===== config.mk =====
export PLATFORM = asap7
export DESIGN_NAME = uart_tx_frm
export DESIGN_NICKNAME = d
export VERILOG_FILES = /design/src/rtl/uart_tx_frm.sv
export SDC_FILE = /design/constraint.sdc
export NUM_CORES = 1
export LEC_CHECK = 0
export ABC_AREA = 1
export BUFFER_PORTS_ARGS = -buffer_cell BUFx4_ASAP7_75t_R
export CORE_MARGIN = 1
export CORE_UTILIZATION = 30
export CORNER = TC
export DETAILED_ROUTE_END_ITERATION = 10
export PLACE_DENSITY_LB_ADDON = 0.25
export RECOVER_POWER = 50
export SLEW_MARGIN = 10
export SYNTH_ARGS = -nofsm -noshare
export SYNTH_HDL_FRONTEND = slang
export SYNTH_SLANG_ARGS = --single-unit

===== constraint.sdc =====
# times in ps, capacitances in fF
create_clock -name clk -period 760 [get_ports clk]
set_input_delay 0 -clock clk [delete_from_list [all_inputs] [get_ports clk]]
set_output_delay 0 -clock clk [all_outputs]
set_load 1 [all_outputs]

===== src/rtl/uart_tx_frm.sv =====
// UART frame transmitter: start, 8 data bits LSB first, parity, stop, optional idle gap.
// Define UART_TX_TWO_STOP_EN to send a second stop bit (STOP2) before the idle gap.
module uart_tx_frm #(
   parameter bit          ODD_PARITY = 1'b0,
   parameter int unsigned IDLE_GAP   = 0
) (
   input  logic       clk,
   input  logic       rst,
   input  logic       baud_tick,
   input  logic [7:0] tx_data,
   input  logic       tx_valid,
   output logic       tx_ready,
   output logic       tx,
   output logic       tx_busy,
   output logic       tx_done
);

`ifdef UART_TX_TWO_STOP_EN
   typedef enum logic [2:0] {IDLE, START, DATA, PARITY, STOP, STOP2, GAP} state_t;
`else
   typedef enum logic [2:0] {IDLE, START, DATA, PARITY, STOP, GAP} state_t;
`endif

   localparam logic [3:0] GAP_INIT = 4'(IDLE_GAP);

   state_t     state;
   logic [7:0] shift;
   logic [2:0] count;
   logic [3:0] gap;
   logic       parity_bit;

   assign tx_ready = (state == IDLE);
   assign tx_busy  = ~tx_ready;

   // A tick coinciding with acceptance is dropped: IDLE never looks at baud_tick.
   always_ff @(posedge clk or posedge rst) begin
      if (rst) begin
         state      <= IDLE;
         tx         <= 1'b1;
         tx_done    <= 1'b0;
         shift      <= 8'h00;
         count      <= 3'd0;
         gap        <= 4'd0;
         parity_bit <= 1'b0;
      end else begin
         tx_done <= 1'b0;
         case (state)
            IDLE: begin
               if (tx_valid) begin
                  shift      <= tx_data;
                  parity_bit <= (^tx_data) ^ ODD_PARITY;
                  state      <= START;
               end
            end
            START: begin
               if (baud_tick) begin
                  tx    <= 1'b0;
                  count <= 3'd0;
                  state <= DATA;
               end
            end
            DATA: begin
               if (baud_tick) begin
                  tx    <= shift[0];
                  shift <= {1'b0, shift[7:1]};
                  if (count == 3'd7) begin
                     state <= PARITY;
                  end else begin
                     count <= count + 3'd1;
                  end
               end
            end
            PARITY: begin
               if (baud_tick) begin
                  tx    <= parity_bit;
                  state <= STOP;
               end
            end
            STOP: begin
               if (baud_tick) begin
                  tx <= 1'b1;
`ifdef UART_TX_TWO_STOP_EN
                  state <= STOP2;
`else
                  state <= GAP;
                  gap   <= GAP_INIT;
`endif
               end
            end
`ifdef UART_TX_TWO_STOP_EN
            STOP2: begin
               if (baud_tick) begin
                  tx    <= 1'b1;
                  state <= GAP;
                  gap   <= GAP_INIT;
               end
            end
`endif
            // The tick that finds the gap counter at zero ends the frame.
            GAP: begin
               if (baud_tick) begin
                  tx <= 1'b1;
                  if (gap == 4'd0) begin
                     state   <= IDLE;
                     tx_done <= 1'b1;
                  end else begin
                     gap <= gap - 4'd1;
                  end
               end
            end
            default: begin
               state <= IDLE;
               tx    <= 1'b1;
            end
         endcase
      end
   end

endmodule


===== asap7_excerpts/config.mk =====
# Some lines of asap7/config.mk
# The design's config.mk overrides what is set with ?=.
export DONT_USE_CELLS          = *x1p*_ASAP7* *xp*_ASAP7*
export DONT_USE_CELLS          += SDF* ICG*
export IO_PLACER_H             ?= M4
export IO_PLACER_V             ?= M5
export MIN_ROUTING_LAYER       ?= M2
export MIN_CLK_ROUTING_LAYER   ?= M4
export MAX_ROUTING_LAYER       ?= M7

===== asap7_excerpts/tech.lef =====
# Some lines of asap7/lef/asap7_tech_1x_201209.lef
LAYER M2
  TYPE ROUTING ;
  DIRECTION HORIZONTAL ;
  WIDTH 0.018 ;
  PITCH 0.045 0.036 ;
END M2
LAYER M3
  TYPE ROUTING ;
  DIRECTION VERTICAL ;
  PITCH 0.036 ;
  WIDTH 0.018 ;
END M3
LAYER M4
  TYPE ROUTING ;
  DIRECTION HORIZONTAL ;
  PITCH 0.048 ;
  WIDTH 0.024 ;
END M4
LAYER M5
  TYPE ROUTING ;
  DIRECTION VERTICAL ;
  PITCH 0.048 ;
  WIDTH 0.024 ;
END M5
LAYER M6
  TYPE ROUTING ;
  DIRECTION HORIZONTAL ;
  PITCH 0.064 ;
  WIDTH 0.032 ;
END M6
LAYER M7
  TYPE ROUTING ;
  DIRECTION VERTICAL ;
  PITCH 0.064 ;
  WIDTH 0.032 ;
  TYPE ROUTING ;
  DIRECTION VERTICAL ;
END M7
# Some lines of asap7/lef/asap7sc7p5t_28_R_1x_220121a.lef
SITE asap7sc7p5t
  CLASS CORE ;
  SIZE 0.054 BY 0.270 ;
END asap7sc7p5t

===== asap7_excerpts/setRC.tcl =====
# Some lines of asap7/setRC.tcl
# kohm/um and fF/um, for estimates until the routed wires are extracted.
set_layer_rc -layer M2 -resistance 4.62311E-02 -capacitance 1.84542E-01
set_layer_rc -layer M3 -resistance 3.63251E-02 -capacitance 1.53955E-01
set_layer_rc -layer M4 -resistance 2.03083E-02 -capacitance 1.89434E-01
set_layer_rc -layer M5 -resistance 1.93005E-02 -capacitance 1.71593E-01
set_layer_rc -layer M6 -resistance 1.18619E-02 -capacitance 1.76146E-01
set_layer_rc -layer M7 -resistance 1.25311E-02 -capacitance 1.47030E-01
set_wire_rc -signal -resistance 3.23151E-02 -capacitance 1.73323E-01
set_wire_rc -clock -resistance 5.13971E-02 -capacitance 1.44549E-01

===== asap7_excerpts/cells.lib =====
/* Parts of the Liberty data used for synthesis and timing (excerpt, values as in the source). It
   holds, for a selection of cell families, the type with the most total area after synthesis of the
   first run. It also covers part of the worst setup path after layout of the first run. Some of
   that path's arcs have their delay table, with only the index points near the path's slews and
   loads. Where several tables fit an arc's edges, the slowest sets its delay; tables that set no
   delay on this path are left out. All files have the units and conditions of the first. Everything
   else is left out. */
/* asap7/lib/NLDM/asap7sc7p5t_INVBUF_RVT_TT_nldm_220122.lib.gz */
library (asap7sc7p5t_INVBUF_RVT_TT_nldm_211120) {
  delay_model : table_lookup;
  capacitive_load_unit (1,ff);
  leakage_power_unit : "1pW";
  time_unit : "1ps";
  voltage_unit : "1V";
  input_threshold_pct_fall : 50;
  input_threshold_pct_rise : 50;
  nom_temperature : 25;
  nom_voltage : 0.7;
  output_threshold_pct_fall : 50;
  output_threshold_pct_rise : 50;
  slew_lower_threshold_pct_fall : 10;
  slew_lower_threshold_pct_rise : 10;
  slew_upper_threshold_pct_fall : 90;
  slew_upper_threshold_pct_rise : 90;
  operating_conditions (PVT_0P7V_25C) {
    process : 1;
    temperature : 25;
    voltage : 0.7;
  }
  lu_table_template (delay_template_7x7_x1) {
    variable_1 : input_net_transition;
    variable_2 : total_output_net_capacitance;
  }
  cell (INVx2_ASAP7_75t_R) {
    area : 0.05832;
    pin (Y) {
      direction : output;
      function : "!A";
      timing () {
        related_pin : "A";
        timing_sense : negative_unate;
        timing_type : combinational;
        cell_fall (delay_template_7x7_x1) {
          index_1 ("40, 80, 160, 320");
          index_2 ("5.76, 11.52");
          values ( \
            "24.2315, 34.7631", \
            "32.6405, 46.77", \
            "43.4081, 62.7872", \
            "57.5861, 84.5454" \
          );
        }
      }
    }
    pin (A) {
      direction : input;
      capacitance : 1.19281;
    }
  }
}
/* asap7/lib/NLDM/asap7sc7p5t_OA_RVT_TT_nldm_211120.lib.gz */
library (asap7sc7p5t_OA_RVT_TT_nldm_211120) {
  lu_table_template (delay_template_7x7_x1) {
    variable_1 : input_net_transition;
    variable_2 : total_output_net_capacitance;
  }
  cell (OAI21x1_ASAP7_75t_R) {
    area : 0.11664;
    leakage_power () {
      value : 140.085;
    }
    pin (Y) {
      direction : output;
      function : "(!A1 * !A2) + (!B)";
      timing () {
        related_pin : "B";
        timing_sense : negative_unate;
        timing_type : combinational;
        when : "(!A1 * A2)";
        cell_rise (delay_template_7x7_x1) {
          index_1 ("20, 40");
          index_2 ("0.72, 1.44");
          values ( \
            "10.0604, 12.2765", \
            "13.3827, 16.5399" \
          );
        }
      }
    }
    pin (A1) {
      direction : input;
      capacitance : 1.1124;
    }
    pin (A2) {
      direction : input;
      capacitance : 0.952497;
    }
    pin (B) {
      direction : input;
      capacitance : 1.25069;
    }
  }
}
/* asap7/lib/NLDM/asap7sc7p5t_SEQ_RVT_TT_nldm_220123.lib */
library (asap7sc7p5t_SEQ_RVT_TT_nldm_220123) {
  lu_table_template (delay_template_7x7) {
    variable_1 : input_net_transition;
    variable_2 : total_output_net_capacitance;
  }
  cell (DFFASRHQNx1_ASAP7_75t_R) {
    area : 0.37908;
    leakage_power () {
      value : 288.555;
    }
    pin (QN) {
      direction : output;
      function : "IQN";
      timing () {
        related_pin : "CLK";
        timing_sense : non_unate;
        timing_type : rising_edge;
        cell_rise (delay_template_7x7) {
          index_1 ("20, 40, 80");
          index_2 ("5.76, 11.52");
          values ( \
            "84.197, 108.496", \
            "89.7751, 114.05", \
            "97.6775, 121.97" \
          );
        }
      }
    }
    pin (CLK) {
      direction : input;
      capacitance : 0.462899;
    }
    pin (D) {
      direction : input;
      capacitance : 0.561679;
    }
    pin (RESETN) {
      direction : input;
      capacitance : 0.73979;
    }
    pin (SETN) {
      direction : input;
      capacitance : 1.07945;
    }
    ff (IQN,IQNN) {
      clear : "!SETN";
      clocked_on : "CLK";
      next_state : "!D";
      preset : "!RESETN";
    }
  }
}
/* asap7/lib/NLDM/asap7sc7p5t_SIMPLE_RVT_TT_nldm_211120.lib.gz */
library (asap7sc7p5t_SIMPLE_RVT_TT_nldm_211120) {
  lu_table_template (delay_template_7x7_x1) {
    variable_1 : input_net_transition;
    variable_2 : total_output_net_capacitance;
  }
  cell (NAND2x1_ASAP7_75t_R) {
    area : 0.08748;
    leakage_power () {
      value : 91.2355;
    }
    pin (Y) {
      direction : output;
      function : "(!A) + (!B)";
      timing () {
        related_pin : "B";
        timing_sense : negative_unate;
        timing_type : combinational;
        cell_fall (delay_template_7x7_x1) {
          index_1 ("80, 160, 320");
          index_2 ("0.72, 1.44");
          values ( \
            "15.9811, 21.3879", \
            "19.2702, 26.6206", \
            "21.6028, 31.7518" \
          );
        }
      }
    }
    pin (A) {
      direction : input;
      capacitance : 0.990183;
    }
    pin (B) {
      direction : input;
      capacitance : 0.990331;
    }
  }
  cell (NOR2x1_ASAP7_75t_R) {
    area : 0.08748;
    leakage_power () {
      value : 82.0628;
    }
    pin (Y) {
      direction : output;
      function : "(!A * !B)";
    }
    pin (A) {
      direction : input;
      capacitance : 1.00136;
    }
    pin (B) {
      direction : input;
      capacitance : 1.01718;
    }
  }
  cell (XOR2x2_ASAP7_75t_R) {
    area : 0.16038;
    leakage_power () {
      value : 239.295;
    }
    pin (Y) {
      direction : output;
      function : "(A * !B) + (!A * B)";
    }
    pin (A) {
      direction : input;
      capacitance : 0.920837;
    }
    pin (B) {
      direction : input;
      capacitance : 0.972031;
    }
  }
}

# Use of the excerpt's cells after synthesis of the first run
# synth_cell_usage
cell	n	area_um2
DFFASRHQNx1	21	7.961
OAI21x1	20	2.333
NAND2x1	20	1.750
NOR2x1	20	1.750
XOR2x2	7	1.123
INVx2	1	0.058
types not in the excerpt (21)	75	7.640
all cells	164	22.614

# Cell delays on the worst setup path of the routed design of the first run
# Extracted parasitics: loads include the wires, and delays are computed at the effective capacitance, not at the whole load.
# layout_launch
path_type	register to register
launch_clk_at_ps	46.9
# layout_path_arcs
cell	arc	edges	input_wire_delay_ps	input_transition_ps	output_load_fF	arc_delay_ps	t_out_ps
DFFASRHQNx1	CLK to QN	rise to rise	0.0	35.2	11.20	110.3	157.1
INVx2	A to Y	rise to fall	2.1	113.1	6.68	39.4	198.7
NAND3x1	A to Y	fall to rise	0.7	48.0	2.98	33.8	233.2
OA21x2	A2 to Y	rise to rise	0.3	58.4	20.02	70.5	303.9
NAND2x1	B to Y	rise to fall	5.1	100.0	1.36	22.0	331.1
OAI21x1	B to Y	fall to rise	0.1	28.4	0.63	11.1	342.3
# layout_capture
arrival_time_ps	342.4
t_required_ps	789.8
setup_slack_ps	447.4

==> impl_results.md, run 1 <==
- Hpwl dp: roughly 260 µm
- CTS root buf: BUFx2
- Synth unique cells: 27
- Clock Sinks: 21
- Final min period: roughly 310 ps
- TritonCTS clock tree: done
- Worst min-delay path category: in -> async
- Post-Place Worst Slack: 447 ps
- DRT Pass-1 Iters: 3
- Die area: 114 µm²
- Syn Std Cell Area: 22.6 µm²
- Register clock-pin slew on the reported worst setup and hold paths: ~40 ps
- Sequential fraction of the synthesis area: a little over a third
- Avg Inst Size Synth: ~0.14 µm²
- Final WL: 340 µm
- Avg WL per Cell: roughly 1.3 µm
- Multi-input gate area: 12.3 µm²
- Vias: 1376
- Pleak: roughly 17 nW
- Rel. slew slack: 43.2%
- Fraction of layout cells with a size suffix above 1: about a quarter
- Worst skew pair latency: 48 ps
- Fill cells: about 380
- Largest net degree at the start of global routing: 22
- Critical-path maximum fanout: 15
- Final setup fails: 0
- GRT Residual Overflow: 0
- Final nets: 222
- Fin area: ~27 µm²
- #FFs+latches synth: 21
- Placed cell area: around 26 µm²
- CP Launch Type: flop
- Vias in the first global route: approximately 1400
- Failing checks: hold timing
- Port Buffers: 15
- Core Util, Final: a little under two fifths
- Antenna Nets Post-Route: 0
- Cells after Synth: about 160
- Final Max Tran Viols: 0
- VDD IR max: about 1700 µV
- GP Congestion: 0.555
- Critical path data required time: between 700 and 800 ps
- Die Y: approximately 11 µm
- Post-cts resize count: 0
- Final Hold Viols: 11
- WS Path Type: reg -> reg
- I/O pin cnt: 16
- Area delta synth->final: 19.3%
- Row count: 31
- Inst Count DP: 255
- Status: finished with violations
- Post-Layout Cell Count: about 270
- Global-route usage over all layers: ~4%
- CTS Buffer Depth: 2
- Ys Warns: 1
- Fin Hold WS: -3.42 ps
- Initial Util: 31.3%
- Clock Skews: 5.19 ps
- Final period util: between 40% and 50%
- Chip Width: 10.7 µm
- First-pass GRT wire length: between 500 and 600 µm
- Pwr per Cell Area: between 7000 and 8000 nW/µm²
- Max cap viols: 0
- Most frequent cells in the layout: INVx1 (21), DFFASRHQNx1 (21), TIEHIx1 (21)
- Core area: around 72 µm²
- Flop-to-flop setup slack: 447 ps
- R2r worst-path depth: 5
- Worst setup EP type: flop
- CP arrival: between 300 and 400 ps
- Fmax: around 3.2 GHz
- FF-to-FF End: shift[5]
- CTS Buf Count: 3
- RSZ-0062 raised after global routing: false
- H-tree depth: 1
- Register area: around 8.0 µm²
- 1st-iter DRT viols: 37
- Diode count: 0
- Crit Reg-Reg Startpoint: state[1]
- Vias per cell: between 5 and 6
- DRC: 0
- Final WS setup: ~450 ps
- Setup TNS: 0 ps
- Worst-Margin Slew: approximately 180 ps
[kinds of logic after synthesis]
logic type	Yosys count	share of synthesized area [%]
XOR/XNOR	9	6.38
other	1	0.193
AND/OR/NAND/NOR	66	29.9
flip-flops	21	35.2
AO/OA/AOI/OAI	38	18.2
buffers and inverters	29	10.1
[worst max-delay path, stage by stage (launching register included)]
cell and delay, ps:
DFFASRHQNx1 110, INVx2 39, NAND3x1 34, OA21x2 71
NAND2x1 22, OAI21x1 11
[synth_stat cells (all sizes together)]
cell type / number / share of area (%)
XNOR2: 2 / 1.4
AND2: 1 / 0.39
XOR2: 7 / 5.0
TIEHI: 1 / 0.19
INV: 23 / 5.0
OAI21: 20 / 10
OA21: 1 / 0.45
NOR3: 5 / 3.5
AO21: 10 / 3.9
NAND2: 25 / 11
OR2: 2 / 0.77
AND3: 3 / 1.2
OR4: 2 / 0.90
AOI21: 7 / 3.6
BUF: 6 / 5.1
AND4: 2 / 0.97
NOR2: 22 / 9.0
OR3: 2 / 0.77
NAND3: 2 / 1.4
DFFASRHQN: 21 / 35
[area by class of cell]
type / instances / share of cell area (%)
Clock buffer: 4 / 1.57
Inverter: 23 / 4.16
Tie cell: 21 / 3.41
Tap cell: 62 / 6.70
Multi-Input combinational cell: 113 / 45.7
Sequential cell: 21 / 29.5
Timing Repair Buffer: 27 / 8.92
[registers in the layout, indices dropped and copies added, names as in the netlist]
signal      flops
count           3
tx              1
state           3
parity_bit      1
gap             4
tx_done         1
shift           8
[how the worst max path moves through the flow]
| stage | start | to | slack, ps |
|---|---|---|---|
| after detailed placement | state[1] | count[1] | 447 |
| after floorplan | state[0] | shift[0] | 509 |
| after CTS | state[1] | count[0] | 447 |
| final | state[1] | shift[5] | 447 |
| after global placement | state[1] | count[1] | 445 |
| after global routing | state[2] | state[2] | 435 |
[routing by layer]
| layer | wire (µm) | GRT usage (%) | share of wire, % |
|---|---|---|---|
| M2 | 143 | 8.85 | 42 |
| M3 | 168 | 8.10 | 49 |
| M4 | 8 | 0.505 | 2.4 |
| M5 | 19 | 2.03 | 5.6 |
| M6 | 0 | 0 | 0 |
| M7 | 0 | 0 | 0 |
[stage by stage]
stage               hold slack (ps)  total power, mW
finish                        -3.42            0.206
CTS                           0.499            0.209
detailed placement             33.8            0.188
global route                  0.314            0.217
floorplan                      3.34            0.187
global placement               33.5            0.188
[what timing repair did]
item,4_1_cts,5_1_grt
hold buffers,12,0
setup buffers,0,0
endpoints found under the hold margin,14,0
[power breakdown]
group          internal, mW  switching (mW)  total (mW)
clock network       0.00959          0.0104      0.0200
registers            0.0496          0.0198      0.0695
logic                0.0480          0.0690       0.117
total                 0.107          0.0992       0.206
Power figures use the tool's default switching activity.
==> run 2: changes to the inputs <==
--- a/config.mk
+++ b/config.mk
@@ -5,7 +5,7 @@
 export SDC_FILE = /design/constraint.sdc
 export NUM_CORES = 1
 export LEC_CHECK = 0
-export ABC_AREA = 1
+export ABC_AREA = 0
 export BUFFER_PORTS_ARGS = -buffer_cell BUFx4_ASAP7_75t_R
 export CORE_MARGIN = 1
 export CORE_UTILIZATION = 30
==> constraint.sdc (replaced) <==
# times in ps, capacitances in fF
create_clock -name clk -period 310 [get_ports clk]
set_input_delay 0 -clock clk [delete_from_list [all_inputs] [get_ports clk]]
set_output_delay 0 -clock clk [all_outputs]
set_load 1 [all_outputs]
==> impl_results.md, run 2 <==
- Final setup fails: 0 (unchanged)
- I/O pin cnt: 16 (unchanged)
- First-pass GRT wire length: 568 µm (-4.5%)
- Row count: 30 (-3.2%)
- Vias: 1444 (+4.9%)
- Final WL: 341 µm (+0.29%)
- Fraction of layout cells with a size suffix above 1: 32.8% (+6.9 points)
- Synth top area cells: DFFASRHQNx1 (40%), XNOR2x2 (6.4%), OAI21x1 (5.8%)
- TritonCTS clock tree: done
- VDD IR max: 3450 µV (+100%)
- CP Launch Type: flop
- Ys Warns: 1 (unchanged)
- Final min period: 271 ps (-41.9 ps)
- CP arrival: 303 ps (-39 ps)
- Pwr per Cell Area: 17500 nW/µm² (+130%)
- Sequential fraction of the synthesis area: 39.7% (+4.4 points)
- Post-cts resize count: 0 (unchanged)
- Area delta synth->final: 22.7%
- Top-area cell type share of the netlist area: 39.7% (+4.4 points)
- Hpwl dp: 260 µm (-0.91%)
- Syn Std Cell Area: 20.1 µm² (-11%)
- Most frequent cells in the layout: DFFASRHQNx1 (21), TIEHIx1 (21), BUFx4 (15)
- Wire length on M2: 131 µm (-8.4%)
- DRC: 0 (unchanged)
- Avg Inst Size Synth: 0.142 µm² (+3.3%)
- Final Hold Viols: 0 (-11)
- Routed wl M4: 27 µm (+240%)
- Worst Setup SP: state[1]
- GP Congestion: 0.562 (+1.2%)
- Setup TNS: 0 ps (unchanged)
- Global-route usage over all layers: 4.21% (+0.20 points)
- CTS Buf Count: 3 (unchanged)
- Die Y: 10.2 µm (-4.7%)
- Worst min-delay path category: in -> reg
- Antenna Nets Post-Route: 0 (unchanged)
- Register clock-pin slew on the reported worst setup and hold paths: 35 ps (-4 ps)
- Async set or reset register ratio after synthesis: 100% (unchanged)
- Pleak: 16.0 nW (-5.5%)
- Yosys top cell by area: DFFASRHQNx1
- WS Path Type: reg -> reg
- FF-to-FF End: shift[7]
- Clock Sinks: 21 (unchanged)
- Cells after Synth: 141 (-14%)
- Rel. slew slack: 70.3% (+27 points)
- Fin area: 24.6 µm² (-8.7%)
- Chip Width: 10.2 µm (-4.7%)
- Final Max Tran Viols: 0 (unchanged)
- Final period util: 87.3% (+46 points)
- Synth unique cells: 30 (+11%)
- Clock Skews: 4.39 ps (-0.804 ps)
- Biggest regs: shift x8, gap x4
- Vias in the first global route: 1329 (-5.7%)
- Biggest register: shift
- Most numerous cell in the Yosys netlist: DFFASRHQNx1
- Largest register FFs: 8 (unchanged)
- Largest net degree at the start of global routing: 30 (+36%)
- CTS root buf: BUFx2
- Diode count: 0 (unchanged)
- CTS Buffer Depth: 2 (unchanged)
- R2r worst-path depth: 6 (+1)
- DRT Pass-1 Iters: 4 (+1)
- 1st-iter DRT viols: 23 (-38%)
- Flop-to-flop setup slack: 39 ps (-408 ps)
- Placed cell area: 23.8 µm² (-7.2%)
- Crit path capture: shift[7]
- H-tree depth: 1 (unchanged)
- GRT Residual Overflow: 0 (unchanged)
- Max cap viols: 0 (unchanged)
- Avg WL per Cell: 1.40 µm (+12%)
- Fmax: 3.69 GHz (+15%)
- WL M3: 166 µm (-1.2%)
- Die area: 104 µm² (-9.2%)
- Port Buffers: 15 (unchanged)
- RSZ-0062 raised after global routing: false
- Main synth FF type: DFFASRHQNx1
- Vias per cell: 5.94 (+17%)
- Critical path data required time: 342 ps (-447 ps)
- Critical-path maximum fanout: 29 (+14)
- #FFs+latches synth: 21 (unchanged)
- Worst-Margin Slew: 95.1 ps (-86.7 ps)
- Final nets: 196 (-12%)
- Initial Util: 30.4% (-0.87 points)
- Worst skew pair latency: 47 ps (-2 ps)
- Worst setup EP type: flop
- Crit Reg-Reg Startpoint: state[1]
- Top cells by instance count after synthesis: DFFASRHQNx1 (21), INVx1 (12), OR3x1 (12)
- Core area: 66.0 µm² (-8.7%)
- Status: finished clean
[run 2: logic make-up after synthesis]
group / after synthesis / synth area share [%]
simple gates: 46 / 22.1
compound gates: 42 / 23.4
buf+inv: 22 / 7.41
flops: 21 / 39.7
xor+xnor: 9 / 7.19
other cells: 1 / 0.218
[run 2: worst min path at each step]
| stage | start | endpoint | cells after the start |
|---|---|---|---|
| after floorplan | tx_valid | shift[7] | 1 |
| after global placement | tx_data[7] | shift[7] | 2 |
| after detailed placement | tx_data[7] | shift[7] | 2 |
| after CTS | tx_data[6] | shift[6] | 4 |
| after global routing | tx_data[0] | shift[0] | 4 |
| final | tx_data[6] | shift[6] | 4 |
[run 2: layout make-up]
class,instances,area [µm²]
fillers,310,41.4
multi-input cells,97,10.6
tie cells,21,0.919
clock buffers,4,0.292
inverters,14,0.685
flip-flops and latches,21,7.96
well taps,60,1.75
repair buffers,26,2.43
[run 2: critical path, cell delays in order, from the launching register on]
cell	delay (ps)
DFFASRHQNx1	65
BUFx6f	34
AND2x2	31
AO21x2	36
NAND2x2	31
AO32x1	34
BUFx2	19
[run 2: report_power, final]
part	leakage [nW]	switching, mW	internal, mW
combinational	12.0	0.124	0.114
sequential	3.68	0.0349	0.122
clock	0.273	0.0237	0.0132
total	16.0	0.182	0.250
[run 2: per-layer routing]
metal  GRT usage [%]  share of wire (%)  vias to the layer above
M3              8.14                 49                       81
M5              1.85                4.4                        0
M6                 0                  0                        0
M2              9.97                 38                      789
M7                 0                  0                        -
M4             0.605                7.9                       14
M1                 -                  -                      560
[run 2: repair_timing]
action,in CTS,in global routing
setup buffers,0,0
hold buffers,7,0
hold endpoints to repair,28,0
[run 2: stage by stage]
step	util (%)	setup slack [ps]	total power, mW	cells	hold slack, ps
after detailed placement	36.1	63.1	0.394	232	37.8
after CTS	37.3	42.8	0.433	243	1.31
after floorplan	-	89.3	0.370	161	10.1
final	37.3	39.3	0.432	243	1.95
after global routing	37.3	33.6	0.449	243	0.783
after global placement	36.1	63.1	0.393	232	37.6
==> run 3: changes to the inputs <==
--- a/config.mk
+++ b/config.mk
@@ -13,6 +13,7 @@
 export DETAILED_ROUTE_END_ITERATION = 10
 export PLACE_DENSITY_LB_ADDON = 0.25
 export RECOVER_POWER = 50
+export SKIP_CTS_REPAIR_TIMING = 1
 export SLEW_MARGIN = 10
 export SYNTH_ARGS = -nofsm -noshare
 export SYNTH_HDL_FRONTEND = slang
==> constraint.sdc (replaced) <==
# times in ps, capacitances in fF
create_clock -name clk -period 310 [get_ports clk]
set_input_delay 31 -clock clk [delete_from_list [all_inputs] [get_ports clk]]
set_output_delay 31 -clock clk [all_outputs]
set_load 1 [all_outputs]
==> impl_results.md, run 3 (same netlist as run 2, synthesis figures left out) <==
- Vias: 1434 (-0.69%)
- Final WL: 347 µm (+1.8%)
- Final nets: 190 (-3.1%)
- Clock Sinks: 21 (unchanged)
- Global-route usage over all layers: 4.34% (+0.14 points)
- Worst-Margin Slew: 87.3 ps (-7.84 ps)
- Antenna Nets Post-Route: 0 (unchanged)
- Design Power: 0.430 mW (-0.55%)
- TritonCTS clock tree: done
- Final Max Tran Viols: 0 (unchanged)
- RSZ-0062 raised after global routing: false
- Chip Width: 10.2 µm (unchanged)
- Biggest regs: shift x8, gap x4
- Worst setup EP type: primary output
- Register clock-pin slew on the reported worst setup and hold paths: 35 ps (about the same)
- Placed cell area: 23.8 µm² (unchanged)
- WL M3: 163 µm (-1.8%)
- Critical path data required time: 279 ps (-63 ps)
- GRT Residual Overflow: 0 (unchanged)
- Worst min-delay path category: in -> reg
- Row count: 30 (unchanged)
- H-tree depth: 1 (unchanged)
- Pleak: 15.6 nW (-2.6%)
- Diode count: 0 (unchanged)
- I/O pin cnt: 16 (unchanged)
- Fmax: 3.65 GHz (-1.1%)
- Vias per cell: 6.05 (+1.8%)
- Final Hold Viols: 0 (unchanged)
- CP arrival: 243 ps (-60 ps)
- Largest register FFs: 8 (unchanged)
- Rel. slew slack: 72.7% (+2.5 points)
- Fill cells: 335 (+8.1%)
- Area delta synth->final: 20.5%
- Die area: 104 µm² (unchanged)
- Top Layer Used: M5
- Fin area: 24.2 µm² (-1.8%)
- WS Path Type: reg -> out
- Worst skew pair latency: 47 ps (about the same)
- DRT Pass-1 Iters: 3 (-1)
- Avg WL per Cell: 1.46 µm (+4.3%)
- CTS root buf: BUFx2
- Register area: 7.96 µm² (unchanged)
- Largest net degree at the start of global routing: 30 (unchanged)
- Fraction of layout cells with a size suffix above 1: 30.5% (-2.3 points)
- Critical-path maximum fanout: 13 (-55%)
- Die Y: 10.2 µm (unchanged)
- Core area: 66.0 µm² (unchanged)
- Clock Skews: 3.53 ps (-0.864 ps)
- Routed wl M4: 16 µm (-41%)
- Wire length on M2: 150 µm (+15%)
- Max cap viols: 0 (unchanged)
- Final setup fails: 0 (unchanged)
- Hpwl dp: 270 µm (+3.9%)
- DRC: 0 (unchanged)
- Status: finished clean
- Initial Util: 30.4% (unchanged)
- VDD IR max: 2980 µV (-14%)
- GP Congestion: 0.569 (+1.3%)
- Port Buffers: 15 (unchanged)
- Final period util: 88.3% (+1.0 points)
- First-pass GRT wire length: 564 µm (-0.70%)
- Biggest register: shift
- Vias in the first global route: 1235 (-7.1%)
- CP Launch Type: flop
- Setup TNS: 0 ps (unchanged)
- Multi-input gate area: 10.6 µm² (unchanged)
- Pwr per Cell Area: 17800 nW/µm² (+1.2%)
- Final min period: 274 ps (+3.11 ps)
- CTS Buffer Depth: 2 (unchanged)
- 1st-iter DRT viols: 26 (+13%)
- CTS Buf Count: 3 (unchanged)
- Most frequent cells in the layout: DFFASRHQNx1 (21), TIEHIx1 (21), BUFx4 (15)
## run 3: cell count changes in the layout (fill, tap and decap cells not counted)
cell / delta
BUFx2: -6
## run 3: metrics by stage
stage	hold slack, ps	utilization (%)	std cells	worst slack (ps)
floorplan	41.1	-	161	89.3
detailed placement	55.3	36.1	232	62.3
CTS	-4.37	36.5	236	34.4
global placement	55.3	36.1	232	63.8
finish	10.9	36.6	237	36.2
global route	6.62	36.6	237	26.7
## run 3: where the power goes
part           internal (mW)  switching, mW
clock                 0.0132         0.0239
sequential             0.122         0.0351
combinational          0.112          0.123
## run 3: path summary, 6_finish.rpt
check,cells past startpoint,start,end,slack [ps]
setup reg to reg,4,state[0],state[1],58
hold / removal,2,tx_data[7],shift[7],11
hold reg to reg,1,shift[4],shift[4],56
setup / recovery,4,state[2],tx_busy,36
min in group asynchronous,3,rst,shift[4],14
max in group asynchronous,4,rst,state[2],217
## run 3: worst max-delay path, stage by stage, from the launching register on
cell and delay (ps):
DFFASRHQNx1 75, BUFx3 37, AND3x1 44, INVx2 12
BUFx4 27
## run 3: cell type report
type                    instances  area share, %
well taps                      60           7.23
flip-flops and latches         21           32.9
inverters                      14           2.83
multi-input cells              97           43.8
clock buffers                   4           1.21
repair buffers                 20           8.26
tie cells                      21           3.80
## run 3: routing by layer
metal / up-vias / GRT usage (%)
M1: 548 / -
M2: 816 / 10.4
M3: 55 / 8.11
M4: 15 / 0.766
M5: 0 / 2.02
M6: 0 / 0
M7: - / 0
